[src/rtl/uart_rx_pkg.sv]
// Shared definitions for the UART receive path: gray-coded FSM states,
// default widths, the legal oversampling ratios and the 2-of-3 vote.
package uart_rx_pkg;

   typedef enum logic [2:0] {
      ST_IDLE   = 3'b000,
      ST_START  = 3'b001,
      ST_DATA   = 3'b011,
      ST_PARITY = 3'b010,
      ST_STOP   = 3'b110
   } rx_state_e;

   localparam int DEF_DATA_WIDTH     = 8;
   localparam int DEF_PRESCALE_WIDTH = 6;

   localparam int PRESCALE_8  = 8;
   localparam int PRESCALE_16 = 16;
   localparam int PRESCALE_32 = 32;

   function automatic logic maj3(input logic a, input logic b, input logic c);
      return (a & b) | (a & c) | (b & c);
   endfunction

endpackage

[src/rtl/uart_rx_sampler.sv]
// Per-bit edge counter and mid-bit 3-sample majority vote.
// The vote is registered, so it is usable from ec = P/2+2 onwards.
module uart_rx_sampler
   import uart_rx_pkg::*;
#(
   parameter int PRESCALE_WIDTH = DEF_PRESCALE_WIDTH
) (
   input  logic                      CLK,
   input  logic                      RST,
   input  logic                      i_clr,
   input  logic [PRESCALE_WIDTH-1:0] i_prescale,
   input  logic                      i_rx,
   output logic [PRESCALE_WIDTH-1:0] o_ec,
   output logic                      o_bit_tick,
   output logic                      o_sampled_bit
);

   logic [PRESCALE_WIDTH-1:0] r_ec;
   logic                      r_s0;
   logic                      r_s1;
   logic                      r_maj;
   logic [PRESCALE_WIDTH-1:0] w_half;
   logic                      w_tick;

   assign w_half = i_prescale >> 1;
   assign w_tick = (r_ec == i_prescale - PRESCALE_WIDTH'(1));

   always_ff @(posedge CLK or negedge RST) begin
      if (!RST) begin
         r_ec  <= '0;
         r_s0  <= 1'b1;
         r_s1  <= 1'b1;
         r_maj <= 1'b1;
      end else begin
         if (i_clr || w_tick) r_ec <= '0;
         else                 r_ec <= r_ec + PRESCALE_WIDTH'(1);
         if (r_ec == w_half - PRESCALE_WIDTH'(1)) r_s0 <= i_rx;
         if (r_ec == w_half)                      r_s1 <= i_rx;
         // Third sample is voted straight from the line, saving a flop.
         if (r_ec == w_half + PRESCALE_WIDTH'(1)) r_maj <= maj3(r_s0, r_s1, i_rx);
      end
   end

   assign o_ec          = r_ec;
   assign o_bit_tick    = w_tick;
   assign o_sampled_bit = r_maj;

endmodule

[src/rtl/uart_rx_fsm.sv]
// UART receiver: synchronizes RX_IN, walks start/data/parity/stop and
// hands each error-free byte downstream with a one-cycle Data_Valid.
module uart_rx_fsm
   import uart_rx_pkg::*;
#(
   parameter int DATA_WIDTH     = DEF_DATA_WIDTH,
   parameter int PRESCALE_WIDTH = DEF_PRESCALE_WIDTH
) (
   input  logic                      CLK,
   input  logic                      RST,
   input  logic                      RX_IN,
   input  logic                      PAR_EN,
   input  logic                      PAR_TYP,
   input  logic [PRESCALE_WIDTH-1:0] Prescale,
   output logic [DATA_WIDTH-1:0]     P_DATA,
   output logic                      Data_Valid,
   output logic                      par_err,
   output logic                      stp_err
);

   localparam int BC_WIDTH = $clog2(DATA_WIDTH + 2);

   rx_state_e                 r_state;
   rx_state_e                 w_next_state;
   logic                      r_sync1;
   logic                      r_sync2;
   logic [PRESCALE_WIDTH-1:0] r_prescale;
   logic                      r_par_en;
   logic                      r_par_typ;
   logic [BC_WIDTH-1:0]       r_bc;
   logic [DATA_WIDTH-1:0]     r_shift;
   logic [DATA_WIDTH-1:0]     r_pdata;
   logic                      r_par_mis;
   logic                      r_par_err;
   logic                      r_stp_err;
   logic [PRESCALE_WIDTH-1:0] w_ec;
   logic                      w_bit_tick;
   logic                      w_bit;
   logic                      w_sample_valid;
   logic                      w_start;
   logic                      w_conclude;

   always_ff @(posedge CLK or negedge RST) begin
      if (!RST) begin
         r_sync1 <= 1'b1;
         r_sync2 <= 1'b1;
      end else begin
         r_sync1 <= RX_IN;
         r_sync2 <= r_sync1;
      end
   end

   uart_rx_sampler #(
      .PRESCALE_WIDTH (PRESCALE_WIDTH)
   ) u_sampler (
      .CLK           (CLK),
      .RST           (RST),
      .i_clr         (r_state == ST_IDLE),
      .i_prescale    (r_prescale),
      .i_rx          (r_sync2),
      .o_ec          (w_ec),
      .o_bit_tick    (w_bit_tick),
      .o_sampled_bit (w_bit)
   );

   assign w_sample_valid = (w_ec == (r_prescale >> 1) + PRESCALE_WIDTH'(2));
   assign w_start        = (r_state == ST_IDLE) && !r_sync2;
   assign w_conclude     = (r_state == ST_STOP) && w_sample_valid;

   always_ff @(posedge CLK or negedge RST) begin
      if (!RST) r_state <= ST_IDLE;
      else      r_state <= w_next_state;
   end

   always_comb begin
      w_next_state = r_state;
      case (r_state)
         ST_IDLE:   if (!r_sync2) w_next_state = ST_START;
         ST_START: begin
            if (w_sample_valid && w_bit) w_next_state = ST_IDLE;
            else if (w_bit_tick)         w_next_state = ST_DATA;
         end
         ST_DATA:   if (w_bit_tick && r_bc == BC_WIDTH'(DATA_WIDTH))
                       w_next_state = r_par_en ? ST_PARITY : ST_STOP;
         ST_PARITY: if (w_bit_tick) w_next_state = ST_STOP;
         ST_STOP:   if (w_sample_valid) w_next_state = ST_IDLE;
         default:   w_next_state = ST_IDLE;
      endcase
   end

   // The accepted byte is forwarded during the pulse itself so a
   // downstream register sees it together with Data_Valid.
   always_comb begin
      Data_Valid = 1'b0;
      P_DATA     = r_pdata;
      if (w_conclude && w_bit && !r_par_mis) begin
         Data_Valid = 1'b1;
         P_DATA     = r_shift;
      end
   end

   always_ff @(posedge CLK or negedge RST) begin
      if (!RST) begin
         r_prescale <= '0;
         r_par_en   <= 1'b0;
         r_par_typ  <= 1'b0;
         r_bc       <= '0;
         r_shift    <= '0;
         r_pdata    <= '0;
         r_par_mis  <= 1'b0;
         r_par_err  <= 1'b0;
         r_stp_err  <= 1'b0;
      end else begin
         if (w_start) begin
            r_prescale <= Prescale;
            r_par_en   <= PAR_EN;
            r_par_typ  <= PAR_TYP;
            r_bc       <= '0;
            r_par_mis  <= 1'b0;
            r_par_err  <= 1'b0;
            r_stp_err  <= 1'b0;
         end else if (w_bit_tick) begin
            r_bc <= r_bc + BC_WIDTH'(1);
         end
         if (r_state == ST_DATA && w_sample_valid)
            r_shift <= {w_bit, r_shift[DATA_WIDTH-1:1]};
         if (r_state == ST_PARITY && w_sample_valid)
            r_par_mis <= w_bit != ((^r_shift) ^ r_par_typ);
         if (w_conclude) begin
            r_par_err <= r_par_mis;
            r_stp_err <= !w_bit;
            if (Data_Valid) r_pdata <= r_shift;
         end
      end
   end

   assign par_err = r_par_err;
   assign stp_err = r_stp_err;

endmodule

[config.mk]
export PLATFORM = ihp-sg13g2
export DESIGN_NAME = uart_rx_fsm
export DESIGN_NICKNAME = d
export VERILOG_FILES = /design/src/rtl/uart_rx_pkg.sv /design/src/rtl/uart_rx_sampler.sv /design/src/rtl/uart_rx_fsm.sv
export SDC_FILE = /design/constraint.sdc
export NUM_CORES = 1
export LEC_CHECK = 0
export BUFFER_PORTS_ARGS = -buffer_cell sg13g2_buf_4
export CAP_MARGIN = 40
export CORE_MARGIN = 20
export CORE_UTILIZATION = 25
export CTS_CLUSTER_SIZE = 4
export DETAILED_ROUTE_END_ITERATION = 10
export PLACE_DENSITY = 0.41
export SYNTH_ARGS = -nofsm -noshare
export SYNTH_HDL_FRONTEND = slang
export SYNTH_HIERARCHICAL = 1
export SYNTH_SLANG_ARGS = --single-unit
[constraint.sdc]
create_clock -name CLK -period 1.4 [get_ports CLK]
set_input_delay 0.28 -clock CLK [delete_from_list [all_inputs] [get_ports CLK]]
set_output_delay 0.28 -clock CLK [all_outputs]
set_load 0.005 [all_outputs]
[ihp-sg13g2_excerpts/config.mk]
# From ihp-sg13g2/config.mk (excerpt)
# The design's config.mk overrides what is set with ?=.
export DONT_USE_CELLS += \
sg13g2_lgcp_1 \
sg13g2_sighold \
sg13g2_slgcp_1 \
sg13g2_dfrbp_2
export CORE_MARGIN ?= 17.5
export PLACE_DENSITY ?= 0.65
export MIN_ROUTING_LAYER    ?= Metal2
export MAX_ROUTING_LAYER    ?= Metal5
[ihp-sg13g2_excerpts/tech.lef]
# From ihp-sg13g2/lef/sg13g2_tech.lef (excerpt)
LAYER Metal2
  TYPE ROUTING ;
  DIRECTION VERTICAL ;
  PITCH 0.48 ;
  WIDTH 0.20 ;
END Metal2
LAYER Metal3
  TYPE ROUTING ;
  DIRECTION HORIZONTAL ;
  PITCH 0.42 ;
  WIDTH 0.20 ;
END Metal3
LAYER Metal4
  TYPE ROUTING ;
  DIRECTION VERTICAL ;
  PITCH 0.48 ;
  WIDTH 0.20 ;
END Metal4
LAYER Metal5
  TYPE ROUTING ;
  DIRECTION HORIZONTAL ;
  PITCH 0.42 ;
  WIDTH 0.20 ;
END Metal5
# From ihp-sg13g2/lef/sg13g2_stdcell.lef (excerpt)
SITE CoreSite
  CLASS CORE ;
  SIZE 0.48 BY 3.78 ;
END CoreSite
[ihp-sg13g2_excerpts/setRC.tcl]
# From ihp-sg13g2/setRC.tcl (excerpt)
# kohm/um and pF/um, for estimates until the routed wires are extracted.
set_layer_rc -layer Metal2 -resistance 2.53519E-03 -capacitance 1.69121E-04
set_layer_rc -layer Metal3 -resistance 1.54329E-03 -capacitance 1.82832E-04
set_layer_rc -layer Metal4 -resistance 6.31424E-04 -capacitance 1.66454E-04
set_layer_rc -layer Metal5 -resistance 6.84051E-04 -capacitance 8.57431E-05
set_wire_rc -signal -resistance 2.07259E-03 -capacitance 1.73072E-04
set_wire_rc -clock -resistance 2.48603E-03 -capacitance 1.44812E-04
[ihp-sg13g2_excerpts/cells.lib]
/* Excerpt of the cell library that the flow read, with its values unchanged. Cells: for some kinds
   of gate, the type with the most instances after synthesis of run 1. It also covers part of the
   worst setup path after layout of run 1. Some of that path's arcs have their delay table, with
   only the index points near the path's slews and loads. Where several tables fit an arc's edges,
   the slowest sets its delay; tables that set no delay on this path are left out. Other cells,
   attributes and tables are omitted. */
/* ihp-sg13g2/lib/sg13g2_stdcell_typ_1p20V_25C.lib */
library (sg13g2_stdcell_typ_1p20V_25C) {
  delay_model : table_lookup;
  capacitive_load_unit (1,pf);
  leakage_power_unit : "1pW";
  time_unit : "1ns";
  voltage_unit : "1V";
  nom_temperature : 25;
  nom_voltage : 1.2;
  operating_conditions (sg13g2_stdcell_typ_1p20V_25C) {
    process : 1;
    temperature : 25;
    voltage : 1.2;
  }
  lu_table_template (TIMING_DELAY_7x7ds1) {
    variable_1 : input_net_transition;
    variable_2 : total_output_net_capacitance;
  }
  cell (sg13g2_buf_4) {
    area : 14.5152;
    pin (X) {
      direction : "output";
      function : "A";
      max_capacitance : 1.2;
      timing () {
        related_pin : "A";
        timing_sense : positive_unate;
        timing_type : combinational;
        cell_rise (TIMING_DELAY_7x7ds1) {
          index_1 ("0.0186, 0.0966");
          index_2 ("0.001, 0.0936, 0.156");
          values ( \
            "0.0708627, 0.146472, 0.190494", \
            "0.112562, 0.189354, 0.233147" \
          );
        }
      }
    }
    pin (A) {
      direction : "input";
      capacitance : 0.00370215;
    }
  }
  cell (sg13g2_dfrbpq_1) {
    area : 48.9888;
    cell_leakage_power : 510.516;
    pin (Q) {
      direction : "output";
      function : "IQ";
      max_capacitance : 0.3;
    }
    pin (CLK) {
      direction : "input";
      capacitance : 0.00276968;
    }
    pin (D) {
      direction : "input";
      capacitance : 0.00141962;
    }
    pin (RESET_B) {
      direction : "input";
      capacitance : 0.00508666;
    }
    ff (IQ,IQN) {
      clear : "RESET_B'";
      clocked_on : "CLK";
      next_state : "D";
    }
  }
  cell (sg13g2_mux2_1) {
    area : 18.144;
    cell_leakage_power : 246.339;
    pin (X) {
      direction : "output";
      function : "(!S*A0)+(S*A1)";
      max_capacitance : 0.3;
      timing () {
        related_pin : "S";
        timing_sense : negative_unate;
        timing_type : combinational;
        when : "(A0 * !A1)";
        cell_rise (TIMING_DELAY_7x7ds1) {
          index_1 ("0.0186, 0.0966");
          index_2 ("0.001, 0.0234");
          values ( \
            "0.115562, 0.184804", \
            "0.148863, 0.218209" \
          );
        }
      }
    }
    pin (A0) {
      direction : "input";
      capacitance : 0.00278055;
    }
    pin (A1) {
      direction : "input";
      capacitance : 0.00288461;
    }
    pin (S) {
      direction : "input";
      capacitance : 0.00505031;
    }
  }
  cell (sg13g2_nand3_1) {
    area : 9.072;
    pin (Y) {
      direction : "output";
      function : "!(A*B*C)";
      max_capacitance : 0.3;
      timing () {
        related_pin : "A";
        timing_sense : negative_unate;
        timing_type : combinational;
        cell_fall (TIMING_DELAY_7x7ds1) {
          index_1 ("0.0186, 0.0966");
          index_2 ("0.001, 0.0234, 0.039");
          values ( \
            "0.0439296, 0.180243, 0.273306", \
            "0.0694206, 0.217081, 0.310674" \
          );
        }
      }
    }
    pin (A) {
      direction : "input";
      capacitance : 0.00287977;
    }
    pin (B) {
      direction : "input";
      capacitance : 0.00300949;
    }
    pin (C) {
      direction : "input";
      capacitance : 0.00297917;
    }
  }
  cell (sg13g2_xnor2_1) {
    area : 14.5152;
    cell_leakage_power : 194.767;
    pin (Y) {
      direction : "output";
      function : "!(A^B)";
      max_capacitance : 0.3;
      timing () {
        related_pin : "A";
        timing_sense : positive_unate;
        timing_type : combinational;
        when : "B";
        cell_fall (TIMING_DELAY_7x7ds1) {
          index_1 ("0.0186, 0.0966");
          index_2 ("0.001, 0.0234, 0.039");
          values ( \
            "0.071193, 0.16795, 0.232227", \
            "0.106734, 0.203694, 0.26812" \
          );
        }
      }
    }
    pin (A) {
      direction : "input";
      capacitance : 0.00562179;
    }
    pin (B) {
      direction : "input";
      capacitance : 0.00508831;
    }
  }
}
# After elaboration in Yosys (flattened, before gate mapping)
# Index checks and enable logic that the tools add are counted.
# totals
register_bits	45
input_bits	11
elab_cells	80
# op_classes
n_addsub	6
n_eq_ne	16
n_mux	17
bitwise	6
reduce_logical	19
# op_table
op	count
== test 6 bit	4
two-way mux 3 bit	7
one-hot mux 3 bit (5 select lines)	1
logical AND 1 bit	8
two-way mux 4 bit	2
two-way mux 8 bit	1
XOR reduction 8 bit	1
adder 5 x 1 -> 6 bit, second input constant	1
adder 5 x 2 -> 6 bit, second input constant	1
adder 6 x 1 -> 6 bit, second input constant	1
== test 3 x 2 -> 1 bit, second input constant	2
== test 6 x 5 -> 1 bit	1
two-way mux 6 bit	1
inequality test 2 bit, second input constant	3
nonzero test 2 bit	3
subtractor 5 x 1 -> 6 bit, second input constant	1
subtractor 6 x 1 -> 6 bit, second input constant	1
two-way mux 1 bit	5
AND reduction 5 bit	1
adder 4 x 1 -> 4 bit, second input constant	1
== test 4 bit, second input constant	1
AND 1 bit	3
== test 3 x 1 -> 1 bit, second input constant	1
== test 3 bit, second input constant	1
9 further kinds	12

# Logic depth before layout (Yosys ltp)
# Gate-level depths: netlist of run 1.
# depth
depth_word	7
mapped_depth	10
depth_no_buf	8

# Hierarchy
# Netlist of run 1, hierarchy kept.
# by_module_without_submodules
module	n_inst	cells_per_inst	area_each_um2
uart_rx_fsm	1	150	3155.2
uart_rx_sampler	1	102	1500.5

# Least setup slack after synthesis of run 1
# No wires, ideal clock.
# synth_timing
path_kind	reg-to-reg
start	reg r_prescale[3]
end	reg r_state[0]
setup_time_ns	0.119
t_arrival_ns	1.387
required_ns	1.281
setup_slack_ns	-0.106
stages_incl_launch_ff	11
n_path_buf	2
cell_sequence	dfrbpq_1 > buf_16 > or4_1 > xnor2_1 > nand4_1 > nor2_1 > buf_1 > nand3_1 > a21oi_1 > nand3_1 > mux2_1
# synth_between
elab_chain_cells	5
word_cells_on_any_way	13
# synth_rtl
item	line_no	rtl
start: declaration	uart_rx_fsm.sv:27	logic [PRESCALE_WIDTH-1:0] r_prescale;
start signal: assignment	uart_rx_fsm.sv:115	r_prescale <= Prescale;
subtractor 6 x 1 -> 6 bit (*)	uart_rx_sampler.sv:26	assign w_tick = (r_ec == i_prescale - PRESCALE_WIDTH'(1));
== test 6 bit (*)	uart_rx_sampler.sv:26	
net w_bit_tick	uart_rx_fsm.sv:37	logic w_bit_tick;
logical AND 1 bit	uart_rx_fsm.sv:83	ST_DATA: if (w_bit_tick && r_bc == BC_WIDTH'(DATA_WIDTH))
inequality test 2 bit (no line)	n/a	
AND reduction 5 bit (no line) (*)	n/a	
end signal: assignment	uart_rx_fsm.sv:72	else r_state <= w_next_state;
end: declaration	uart_rx_fsm.sv:23	rx_state_e r_state;
# The timed path passes the listed nets; every way through them passes the cells marked *.
# A chain may end at the register's enable or synchronous reset.

# Worst setup path after layout of run 1
# layout_timing
start	reg u_sampler.r_ec[2] (netlist: u_sampler/o_ec[2])
end	out P_DATA[7]
# layout_between
elab_chain_cells	5
# layout_rtl
item	line_no	rtl
start: declaration	uart_rx_sampler.sv:18	logic [PRESCALE_WIDTH-1:0] r_ec;
start signal: assignment	uart_rx_sampler.sv:36	else r_ec <= r_ec + PRESCALE_WIDTH'(1);
== test 6 bit	uart_rx_fsm.sv:66	assign w_sample_valid = (w_ec == (r_prescale >> 1) + PRESCALE_WIDTH'(2));
logical AND 1 bit	uart_rx_fsm.sv:68	assign w_conclude = (r_state == ST_STOP) && w_sample_valid;
logical AND 1 bit (2 in series)	uart_rx_fsm.sv:96	if (w_conclude && w_bit && !r_par_mis) begin
two-way mux 8 bit	uart_rx_fsm.sv:96	
end: declaration	uart_rx_fsm.sv:15	output logic [DATA_WIDTH-1:0] P_DATA,
# No other way between the ends.

# Use of the excerpt's cells after synthesis of run 1
# synth_cells_by_type
cell_type	count	total_area_um2
dfrbpq_1	45	2204.5
mux2_1	33	598.8
xnor2_1	22	319.3
nand3_1	9	81.6
buf_4	2	29.0
types not in the excerpt (26)	141	1422.5
total	252	4655.7

# Slew, load and delay along the final worst setup path of run 1
# Loads are pin plus wire capacitance. Wire resistance can move a delay away from a plain table lookup.
# layout_launch
path_kind	reg-to-output
launch_clock_arrival_ns	0.2438
# layout_arcs
cell_type	arc	edges	wire_delay_in_ns	input_slew_ns	output_load_pF	arc_delay_ns	t_out_ns
dfrbpq_2	CLK->Q	rise->fall	0.0000	0.0543	0.0112	0.1978	0.4416
xnor2_1	A->Y	fall->fall	0.0001	0.0306	0.0056	0.0966	0.5383
mux2_2	S->X	fall->rise	0.0000	0.0530	0.0073	0.1530	0.6914
nand3_1	A->Y	rise->fall	0.0001	0.0375	0.0107	0.1103	0.8018
nor2_2	B->Y	fall->rise	0.0001	0.1154	0.0073	0.0782	0.8801
nand4_1	B->Y	rise->fall	0.0000	0.0624	0.0100	0.1581	1.0383
buf_4	A->X	fall->fall	0.0002	0.1514	0.0341	0.1409	1.1794
mux2_1	S->X	fall->rise	0.0006	0.0434	0.0078	0.1470	1.3270
buf_4	A->X	rise->rise	0.0001	0.0478	0.0087	0.0928	1.4198
# layout_path_end
t_arrival_ns	1.4200
required_ns	1.1200
setup_slack_ns	-0.3000

==> impl_metrics.tcl, run 1 <==
set metrics [dict create \
    grt_pass1_vias 2080 \
    drv_fanout 0 \
    cts_buffer_depth 2 \
    synth_area_per_cell_um2 18.48 \
    tapCellCount 0 \
    cpMaxStageDelayCell "dfrbpq_2" \
    r2r_slack_ns -0.21 \
    path_max_fanout 6 \
    cts_max_level 3 \
    period_share_pct 121.4 \
    cts_hold_buf 0 \
    ys_seq_area_share_pct 47.35 \
    tritoncts "built" \
    grt_max_degree 9 \
    status "complete, but fails checks" \
    worstPathCellList "xnor2_1, mux2_2, nand3_1, nor2_2, nand4_1, buf_4, mux2_1, buf_4" \
    cts_root_buf "buf_4" \
    dr.pass1.iters 3 \
    post-dp-hpwl_um 6291 \
    numPortBuffers 21 \
    overflow 0 \
    syn-instance-count 252 \
    wire_per_inst_um 23.71 \
    reg2regPathDepth 10 \
    io_pins 22 \
    n_fill_cell 1231 \
    worst_path_largest_cell_delay_ns 0.20 \
    syn_area_um2 4656 \
    worstSetupStartpointType "flip-flop" \
    setup_tns_ns -3.763 \
    postRouteWirelength_um 8347 \
    top_layer_used "Metal4" \
    gp_congestion 0.4837 \
    layout_setup_ws_ns -0.3000 \
    finClkSkew_ns 0.01094 \
    via_per_inst 5.580 \
    fin_area_um2 5630 \
    ys_seq_elements 45 \
    min_path_type "input port to flip-flop" \
    r2r-end "r_state[0]" \
    placed_cell_area_um2 5244 \
    die_height_um 176.5 \
    n_antenna_cell 0 \
    ys_warn_count 4 \
    wl_metal2_um 4349 \
    vdd_ir_drop_max_v 0.02990 \
    cts_sinks 45 \
    nNetsFinal 358 \
    setup_violations 17 \
    arrival_ns 1.42 \
    start_util_pct 25.91 \
    num_rows 35 \
    drc 0 \
    worstMarginPinSlew_ns 0.2516 \
    dr_wl_metal4_um 4 \
    hold_viol 0 \
    violations "negative setup slack" \
    grtUsageTotal_pct 3.851 \
    wl_metal3_um 3993 \
    required_ns 1.12 \
    min_from "RX_IN" \
    end_kind "output pin" \
    leakage_nw 791.5 \
    drv_cap 0 \
    cts_inserted_buffers 9 \
    fin_hold_ws_ns 0.1571 \
    syn_nets 263 \
    num_vias 1964 \
    slew_viol_final 0 \
    path_common_cell "buf_4" \
    min_period_ns 1.700 \
    crit_family "simple AND/OR/NAND/NOR gates" \
    fin_cells 352 \
    max_freq_ghz 0.5882 \
    die_w_um 176.5 \
    drive_above_1_share_pct 17.90 \
    insertion_delay_ns 0.24 \
    ys_types 31 \
    ant_nets 0 \
    syn2layout_area_growth_pct 20.93 \
    r2r_start "r_prescale[2]" \
    power.total_mw 4.893 \
    die-area_um2 31140 \
    grt_pass1_wl_um 13100 \
    dp.cells 319 \
    max_slew_margin_pct 89.97 \
    rsz0062_at_grt "true" \
    drt-initial-drc-count 66 \
    hold_end "r_sync1" \
    path_clk_slew_ns 0.05 \
    antenna_found_initial 0 \
    path_class "flip-flop to output pin" \
    hold_depth 2 \
    crit_buf_inv 2 \
    core_area_um2 17970 \
    powerDensity_nw_per_um2 869.1 \
]
## registers in the layout, indices dropped and copies added, names as in the netlist, 3 cells and up
| signal | cells |
|---|---|
| r_state | 3 |
| r_shift | 8 |
| r_prescale | 6 |
| u_sampler/o_ec | 6 |
| r_pdata | 8 |
| r_bc | 4 |
## synthesized netlist by cell type, drive strengths merged
master,instances,share of area [%]
or4,1,0.31
nand4,8,1.9
o21ai,11,2.1
inv,11,1.3
xor2,11,3.4
or3,1,0.31
dfrbpq,45,47
nor3,7,1.4
a21oi,11,2.1
nor2b,13,2.5
and3,1,0.27
nand2b,5,0.97
mux2,35,14
xnor2,22,6.9
nand3b,7,1.9
nand2,11,1.8
a22oi,1,0.23
buf,11,3.7
or2,2,0.39
nand3,9,1.8
nor4,5,1.2
and2,6,1.2
a221oi,1,0.31
a21o,2,0.55
nor2,15,2.4
## worst register-to-register path, stage delays in order (launching register included)
cell and delay [ns]:
dfrbpq_2 0.21, buf_1 0.10, or4_1 0.25, o21ai_1 0.11, nand4_1 0.18, nor2_1 0.09, buf_2 0.11, nand3_1 0.11
a21oi_2 0.09, nand3_1 0.10, mux2_1 0.16
## layer usage
metal / vias up / track usage (%)
Metal4: 0 / 0
Metal3: 2 / 6.717
Metal1: 1101 / -
Metal2: 861 / 8.918
Metal5: - / 0
## worst max path at each step
stage | to | slack (ns) | start | cells after the start
after floorplan | P_DATA[0] | -0.02 | r_prescale[3] | 7
after global placement | r_state[0] | -0.18 | r_prescale[1] | 9
after detailed placement | r_state[0] | -0.12 | r_prescale[1] | 9
after CTS | P_DATA[7] | -0.35 | u_sampler/o_ec[2] | 8
after global routing | P_DATA[7] | -0.46 | r_prescale[3] | 8
final | P_DATA[7] | -0.30 | u_sampler/o_ec[2] | 8
## layout make-up
type                       count  area (µm²)  area share, %
inverter                      11       61.69          1.096
multi-input combinational    185        2250          39.96
timing repair buffer          95       923.5          16.40
clock buffer                  13       159.7          2.836
clock inverter                 3       16.33         0.2900
sequential                    45        2219          39.41
## what timing repair did
item                                   CTS  global route
pin swaps                                8             7
resized for setup                       11             9
setup endpoints to repair               15            38
setup buffers                           13             7
endpoints found under the hold margin    0             0
## report_power, final
part	internal, mW	switching (mW)
combinational	1.05	0.947
clock	0.275	0.303
sequential	2.15	0.167
## per-stage QoR
stage | utilization, % | setup WS [ns]
2_1_floorplan | - | -0.01741
3_3_place_gp | 29.18 | -0.1825
3_5_place_dp | 29.18 | -0.1190
4_1_cts | 30.89 | -0.3478
5_1_grt | 31.33 | -0.4613
6_report | 31.33 | -0.3000
## cell families after synthesis
kind of cell              share of synthesized area [%]
and+or+nand+nor                                   18.24
DFF                                               47.35
buffers and inverters                             5.027
muxes                                             13.72
AOI/OAI and AO/OA                                 5.377
xor gates and xnor gates                          10.29
## cell usage in the layout (no fill, tap or decap)
cell	count
a21o_1	2
a21oi_1	9
a21oi_2	2
a221oi_1	1
a22oi_1	1
and2_1	6
and3_1	1
buf_1	65
buf_2	9
buf_4	30
buf_8	4
dfrbpq_1	37
dfrbpq_2	8
inv_1	13
inv_2	1
mux2_1	33
mux2_2	2
nand2_1	9
nand2_2	2
nand2b_1	5
nand3_1	9
nand3b_1	7
nand4_1	8
nor2_1	14
nor2_2	1
nor2b_1	12
nor2b_2	1
nor3_1	5
nor3_2	2
nor4_1	5
o21ai_1	11
or2_1	2
or3_2	1
or4_1	1
xnor2_1	22
xor2_1	11
Power figures use the tool's default switching activity.
==> inputs of run 2 (changes only) <==
--- a/config.mk
+++ b/config.mk
@@ -5,13 +5,15 @@
 export SDC_FILE = /design/constraint.sdc
 export NUM_CORES = 1
 export LEC_CHECK = 0
+export ABC_AREA = 1
 export BUFFER_PORTS_ARGS = -buffer_cell sg13g2_buf_4
 export CAP_MARGIN = 40
 export CORE_MARGIN = 20
 export CORE_UTILIZATION = 25
 export CTS_CLUSTER_SIZE = 4
 export DETAILED_ROUTE_END_ITERATION = 10
-export PLACE_DENSITY = 0.41
+export PLACE_DENSITY = 0.42
+export SLEW_MARGIN = 20
 export SYNTH_ARGS = -nofsm -noshare
 export SYNTH_HDL_FRONTEND = slang
 export SYNTH_HIERARCHICAL = 1
==> run 2 against run 1 <==
Effect of this change: highest routed layer unchanged; non-clock buffer count is 1 higher; first-iteration DRC count is 11% higher; the flow still finishes with violations (negative setup slack); power is 1.4% lower; maximum frequency is 3.1% lower; largest cell class is now registers; sequential power hardly changed; critical path type unchanged; sequential share of layout area is 0.76 points lower; utilization is 1.8 points higher; clock skew is 0.0015 ns lower; global-route usage is 0.26 points higher.
==> impl_metrics.tcl, run 2 <==
set metrics [dict create \
    drc 0 \
    placed_cell_area_um2 5282 \
    grt_max_degree 9 \
    end_kind "output pin" \
    wire_per_inst_um 21.02 \
    rsz0062_at_grt "true" \
    path_class "flip-flop to output pin" \
    max_freq_ghz 0.5697 \
    fin_cells 410 \
    slew_viol_final 0 \
    cts_buffer_depth 2 \
    required_ns 1.12 \
    start_util_pct 26.32 \
    drive_above_1_share_pct 20.24 \
    setup_tns_ns -4.419 \
    nNetsFinal 416 \
    worstMarginPinSlew_ns 0.2839 \
    insertion_delay_ns 0.24 \
    arrival_ns 1.48 \
    synthTopCellsByCount "nand2_1 (57), dfrbpq_1 (45), inv_1 (39)" \
    period_share_pct 125.4 \
    synth-xor-area-share_pct 9.577 \
    final_common_cell "buf_1" \
    muxShareOfSynthArea_pct 2.434 \
    gr-usage-metal4_pct 0 \
    n_antenna_cell 0 \
    drt-initial-drc-count 73 \
    gp_congestion 0.4652 \
    drv_cap 0 \
    drv_fanout 0 \
    leakage_nw 740.3 \
    final_util_pct 33.13 \
    numPortBuffers 21 \
    tritoncts "built" \
    cts_root_buf "buf_4" \
    io_pins 22 \
    multi_input_area_um2 2137 \
    layout_setup_ws_ns -0.3553 \
    synth_area_leaders "dfrbpq_1 (48%), nand2_1 (9.1%), xnor2_1 (7.3%)" \
    max_slew_margin_pct 88.68 \
    syn-instance-count 302 \
    yosysMostFrequentCell "nand2_1" \
    reg_top3 "r_pdata x8, r_shift x8" \
    die_w_um 174.9 \
    yosysTopAreaCell "dfrbpq_1" \
    hold_viol 0 \
    grt_pass1_wl_um 14470 \
    antenna_found_initial 0 \
    post-dp-hpwl_um 6595 \
    post-place-ws_ns -0.1461 \
    synthFlopType "dfrbpq_1" \
    grtUsageTotal_pct 4.106 \
    grt_pass1_vias 2378 \
    cts_max_level 3 \
    ys_seq_elements 45 \
    via_per_inst 5.337 \
    synth_compound_area_share_pct 7.461 \
    core_area_um2 17270 \
    synth-simple-area-share_pct 25.66 \
    min_path_type "input port to flip-flop" \
    power.total_mw 4.824 \
    ys_warn_count 4 \
    use_metal2_pct 9.875 \
    path_clk_slew_ns 0.05 \
    violations "negative setup slack" \
    ys_seq_area_share_pct 48.48 \
    dr.pass1.iters 4 \
    grt_busiest_layer "Metal2" \
    finClkSkew_ns 0.009397 \
    overflow 0 \
    worstSetupStartpointType "flip-flop" \
    tapCellCount 0 \
    syn_nets 313 \
    cts_inserted_buffers 9 \
    fin_hold_ws_ns 0.1506 \
    synth_comb_area_leader "simple AND/OR/NAND/NOR gates" \
    postRouteWirelength_um 8620 \
    ys_types 27 \
    syn_area_um2 4547 \
    synth_top_area_share_pct 48.48 \
    dp.cells 378 \
    metal3_usage_pct 6.880 \
    min_period_ns 1.755 \
    status "complete, but fails checks" \
    num_vias 2188 \
    cts_sinks 45 \
    setup_violations 16 \
    synth_area_per_cell_um2 15.06 \
    final_cell_mix "buf_1 (62), nand2_1 (49), dfrbpq_1 (41), inv_1 (40), buf_4 (34)" \
    ant_nets 0 \
    num_rows 34 \
    n_fill_cell 1180 \
    regArea_um2 2212 \
    vdd_ir_drop_max_v 0.006805 \
    fin_area_um2 5723 \
    path_max_fanout 8 \
    syn2layout_area_growth_pct 25.86 \
    powerDensity_nw_per_um2 843.0 \
    die-area_um2 30580 \
    die_height_um 174.9 \
]
## run 2: cell count changes in the layout (fill, tap and decap cells not counted), sizes merged, moves of 12 or more
cell,delta
o21ai,+15
nand2,+51
mux2,-29
inv,+29
nand3,+16
nor2b,-12
## run 2: worst max-delay path, stage by stage, from the launching register on
cell and delay, ns:
dfrbpq_2 0.21, buf_8 0.08, nand2_2 0.07, nand2_2 0.04, nand2_2 0.06, xnor2_1 0.11
nor2_2 0.08, nand3_1 0.12, inv_2 0.05, nand2_2 0.06, buf_4 0.11, o21ai_1 0.13
buf_4 0.13
## run 2: cells by family after synthesis
group,count (synthesis)
compound gates,37
xor+xnor,30
buf+inv,44
flops,45
mux,6
simple gates,140
## run 2: repair_timing
item | CTS | global route
gates resized for setup | 15 | 13
pin swaps | 12 | 12
setup endpoints to repair | 19 | 32
setup buffers | 18 | 6
hold buffers | 0 | 0
## run 2: path summary, 6_finish.rpt
check,startpoint,slack [ns],end,cells after the start
worst min register to register,r_sync1,0.20,r_sync2,0
worst min-delay path,RX_IN,0.15,r_sync1,2
min in group asynchronous,RST,0.26,r_bc[0],1
worst max register to register,r_prescale[2],-0.33,r_state[1],17
max in group asynchronous,RST,0.83,r_par_typ,2
worst max-delay path,r_prescale[2],-0.36,P_DATA[1],12
## run 2: power breakdown
| part | internal, mW | switching [mW] | total [mW] |
|---|---|---|---|
| sequential | 2.15 | 0.147 | 2.30 |
| clock | 0.275 | 0.317 | 0.593 |
| combinational | 0.912 | 1.02 | 1.93 |
## run 2: per-layer routing
layer / vias up / wire length (µm) / part of all wire (%)
Metal2: 950 / 4640 / 54
Metal5: - / 0 / 0
Metal3: 14 / 3949 / 46
Metal4: 0 / 30 / 0.35
Metal1: 1224 / - / -
## run 2: final cells by class
class                           instances  area share (%)
Clock inverter                          3          0.2854
Inverter                               40           3.900
Timing Repair Buffer                   96           17.03
Sequential cell                        45           38.65
Multi-Input combinational cell        213           37.35
Clock buffer                           13           2.790
==> inputs of run 3 (changes only) <==
--- a/config.mk
+++ b/config.mk
@@ -8,6 +8,7 @@
 export ABC_AREA = 1
 export BUFFER_PORTS_ARGS = -buffer_cell sg13g2_buf_4
 export CAP_MARGIN = 40
+export CORE_ASPECT_RATIO = 0.75
 export CORE_MARGIN = 20
 export CORE_UTILIZATION = 25
 export CTS_CLUSTER_SIZE = 4
==> run 3 against run 2 <==
Effect of this change: highest routed layer unchanged; critical path depth fell by 1; critical endpoint is now P_DATA[5]; routed wire length rose by 3.5%; hold slack gained 0.046 ns; sequential share of layout area shrank 1.7 points; largest cell class unchanged; count of clock-buffer cells in the layout is 1 lower; the run still ends with negative setup slack unresolved; sequential cell count is the same; clock skew is 0.0063 ns lower.
==> impl_metrics.tcl, run 3 (synthesis gave the netlist of run 2 again) <==
set metrics [dict create \
    hold_viol 0 \
    grt_pass1_vias 2458 \
    cts_inserted_buffers 9 \
    syn2layout_area_growth_pct 31.44 \
    cpMaxStageDelayCell "dfrbpq_2" \
    tapCellCount 0 \
    cts_sinks 45 \
    wl_metal3_um 4602 \
    min_period_ns 1.709 \
    drv_fanout 0 \
    final_common_cell "buf_1" \
    slew_viol_final 0 \
    worstPathCellList "buf_2, xor2_1, nor2_1, nand3_1, nor2_2, nand3_1, inv_2, nand2_2, buf_8, o21ai_1, buf_4" \
    finClkSkew_ns 0.003140 \
    core_area_um2 17640 \
    dr.pass1.iters 4 \
    drv_cap 0 \
    num_vias 2215 \
    final_cell_mix "buf_1 (61), nand2_1 (50), dfrbpq_1 (42), inv_1 (36), o21ai_1 (26)" \
    min_path_type "flip-flop to flip-flop" \
    n_fill_cell 1176 \
    num_rows 30 \
    path_clk_slew_ns 0.03 \
    violations "negative setup slack" \
    path_class "flip-flop to output pin" \
    placed_cell_area_um2 5269 \
    switching_share_pct 30.03 \
    dr_wl_metal4_um 40 \
    antenna_found_initial 0 \
    die_w_um 195.7 \
    pwr-share-comb_pct 39.3 \
    grt_pass1_wl_um 14900 \
    max_freq_ghz 0.5852 \
    start_util_pct 25.78 \
    worstMarginPinSlew_ns 0.2618 \
    die_height_um 156.8 \
    worstSetupStartpointType "flip-flop" \
    cts_hold_buf 0 \
    grtUsageTotal_pct 4.252 \
    fin_area_um2 5977 \
    end_kind "output pin" \
    overflow 0 \
    path_common_cell "nand3_1" \
    drive_above_1_share_pct 23.67 \
    rsz0062_at_grt "true" \
    grt_max_degree 9 \
    p_clk_share_pct 16.2 \
    arrival_ns 1.43 \
    nNetsFinal 421 \
    status "complete, but fails checks" \
    dp.cells 375 \
    cts_max_level 3 \
    post-dp-hpwl_um 6828 \
    die-area_um2 30690 \
    drt-initial-drc-count 82 \
    reg_top3 "r_pdata x8, r_shift x8" \
    max_slew_margin_pct 89.56 \
    cts_root_buf "buf_8" \
    n_antenna_cell 0 \
    vdd_ir_drop_max_v 0.01162 \
    wl_metal2_um 4281 \
    path_max_fanout 8 \
    layout_setup_ws_ns -0.3088 \
    cts_buffer_depth 2 \
    setup_violations 16 \
    powerDensity_nw_per_um2 873.3 \
    gp_congestion 0.4761 \
    via_per_inst 5.350 \
    intPower_mw 3.651 \
    numPortBuffers 21 \
    period_share_pct 122.1 \
    required_ns 1.12 \
    drc 0 \
    ant_nets 0 \
    switching_power_mw 1.567 \
    postRouteWirelength_um 8925 \
    fin_hold_ws_ns 0.1968 \
    worst_path_largest_cell_delay_ns 0.20 \
    fin_cells 414 \
    leakage_nw 757.3 \
    io_pins 22 \
    tritoncts "built" \
    insertion_delay_ns 0.18 \
    seq_power_share_pct 44.5 \
    wire_per_inst_um 21.56 \
]
run 3: cell types whose count changed in the layout (fill, tap and decap cells not counted), moves of 3 or more:
cell / change
buf_8: +14
buf_4: -13
inv_1: -4
inv_2: +4
nor3_1: -4
nor3_2: +4
buf_2: +3
nor2_1: -3
nor2_2: +3
run 3: per-stage QoR:
stage               worst slack, ns  total power, mW  utilization, %  TNS (ns)
finish                      -0.3088            5.219           33.89    -3.688
detailed placement          -0.2048            4.086           29.88    -2.341
CTS                         -0.3396            5.132           32.69    -3.880
global placement            -0.2146            4.091           29.88    -2.396
global route                -0.4769            5.605           33.89    -6.599
floorplan                   -0.1536            3.538               -   -0.4419
run 3: path summary, 6_finish.rpt:
| check | from | endpoint | slack (ns) | depth (start not counted) |
|---|---|---|---|---|
| min in group asynchronous | RST | r_shift[1] | 0.32 | 1 |
| min | r_sync1 | r_sync2 | 0.20 | 0 |
| max | r_prescale[1] | P_DATA[5] | -0.31 | 11 |
| max in group asynchronous | RST | r_bc[1] | 0.74 | 3 |
| max reg2reg | r_prescale[2] | r_state[0] | -0.27 | 18 |
| min reg2reg | r_sync1 | r_sync2 | 0.20 | 0 |
run 3: per-layer routing:
layer / vias to the layer above / global-route usage, % / part of all wire [%]
Metal3: 14 / 7.952 / 52
Metal2: 966 / 9.178 / 48
Metal1: 1235 / - / -
Metal5: - / 0 / 0
Metal4: 0 / 0 / 0.45
run 3: worst max-delay path: cells and delay by family, from the launching register on:
kind	cells	cell delay, ns
buf+inv	4	0.37
simple gates	5	0.48
compound gates	1	0.12
xor+xnor	1	0.10
flops	1	0.20
run 3: cell type report:
| cell class | instances | area [µm²] | area share (%) |
|---|---|---|---|
| inverter | 40 | 230.4 | 3.856 |
| clock buffer | 12 | 234.1 | 3.916 |
| multi-input combinational | 213 | 2179 | 36.46 |
| sequential | 45 | 2210 | 36.98 |
| timing repair buffer | 101 | 1107 | 18.52 |
| clock inverter | 3 | 16.33 | 0.2732 |
run 3: power by group through the flow:
| stage | clock network [mW] | logic, mW | registers [mW] |
|---|---|---|---|
| 2_1_floorplan | 0 | 1.21 | 2.33 |
| 3_3_place_gp | 0 | 1.76 | 2.33 |
| 3_5_place_dp | 0 | 1.75 | 2.33 |
| 4_1_cts | 0.871 | 1.94 | 2.32 |
| 5_1_grt | 0.932 | 2.32 | 2.36 |
| 6_report | 0.848 | 2.05 | 2.32 |
run 3: timing repair:
item	CTS	global route
setup buffers	21	14
pin swaps	16	27
gates resized for setup	15	35
setup endpoints to repair	22	41
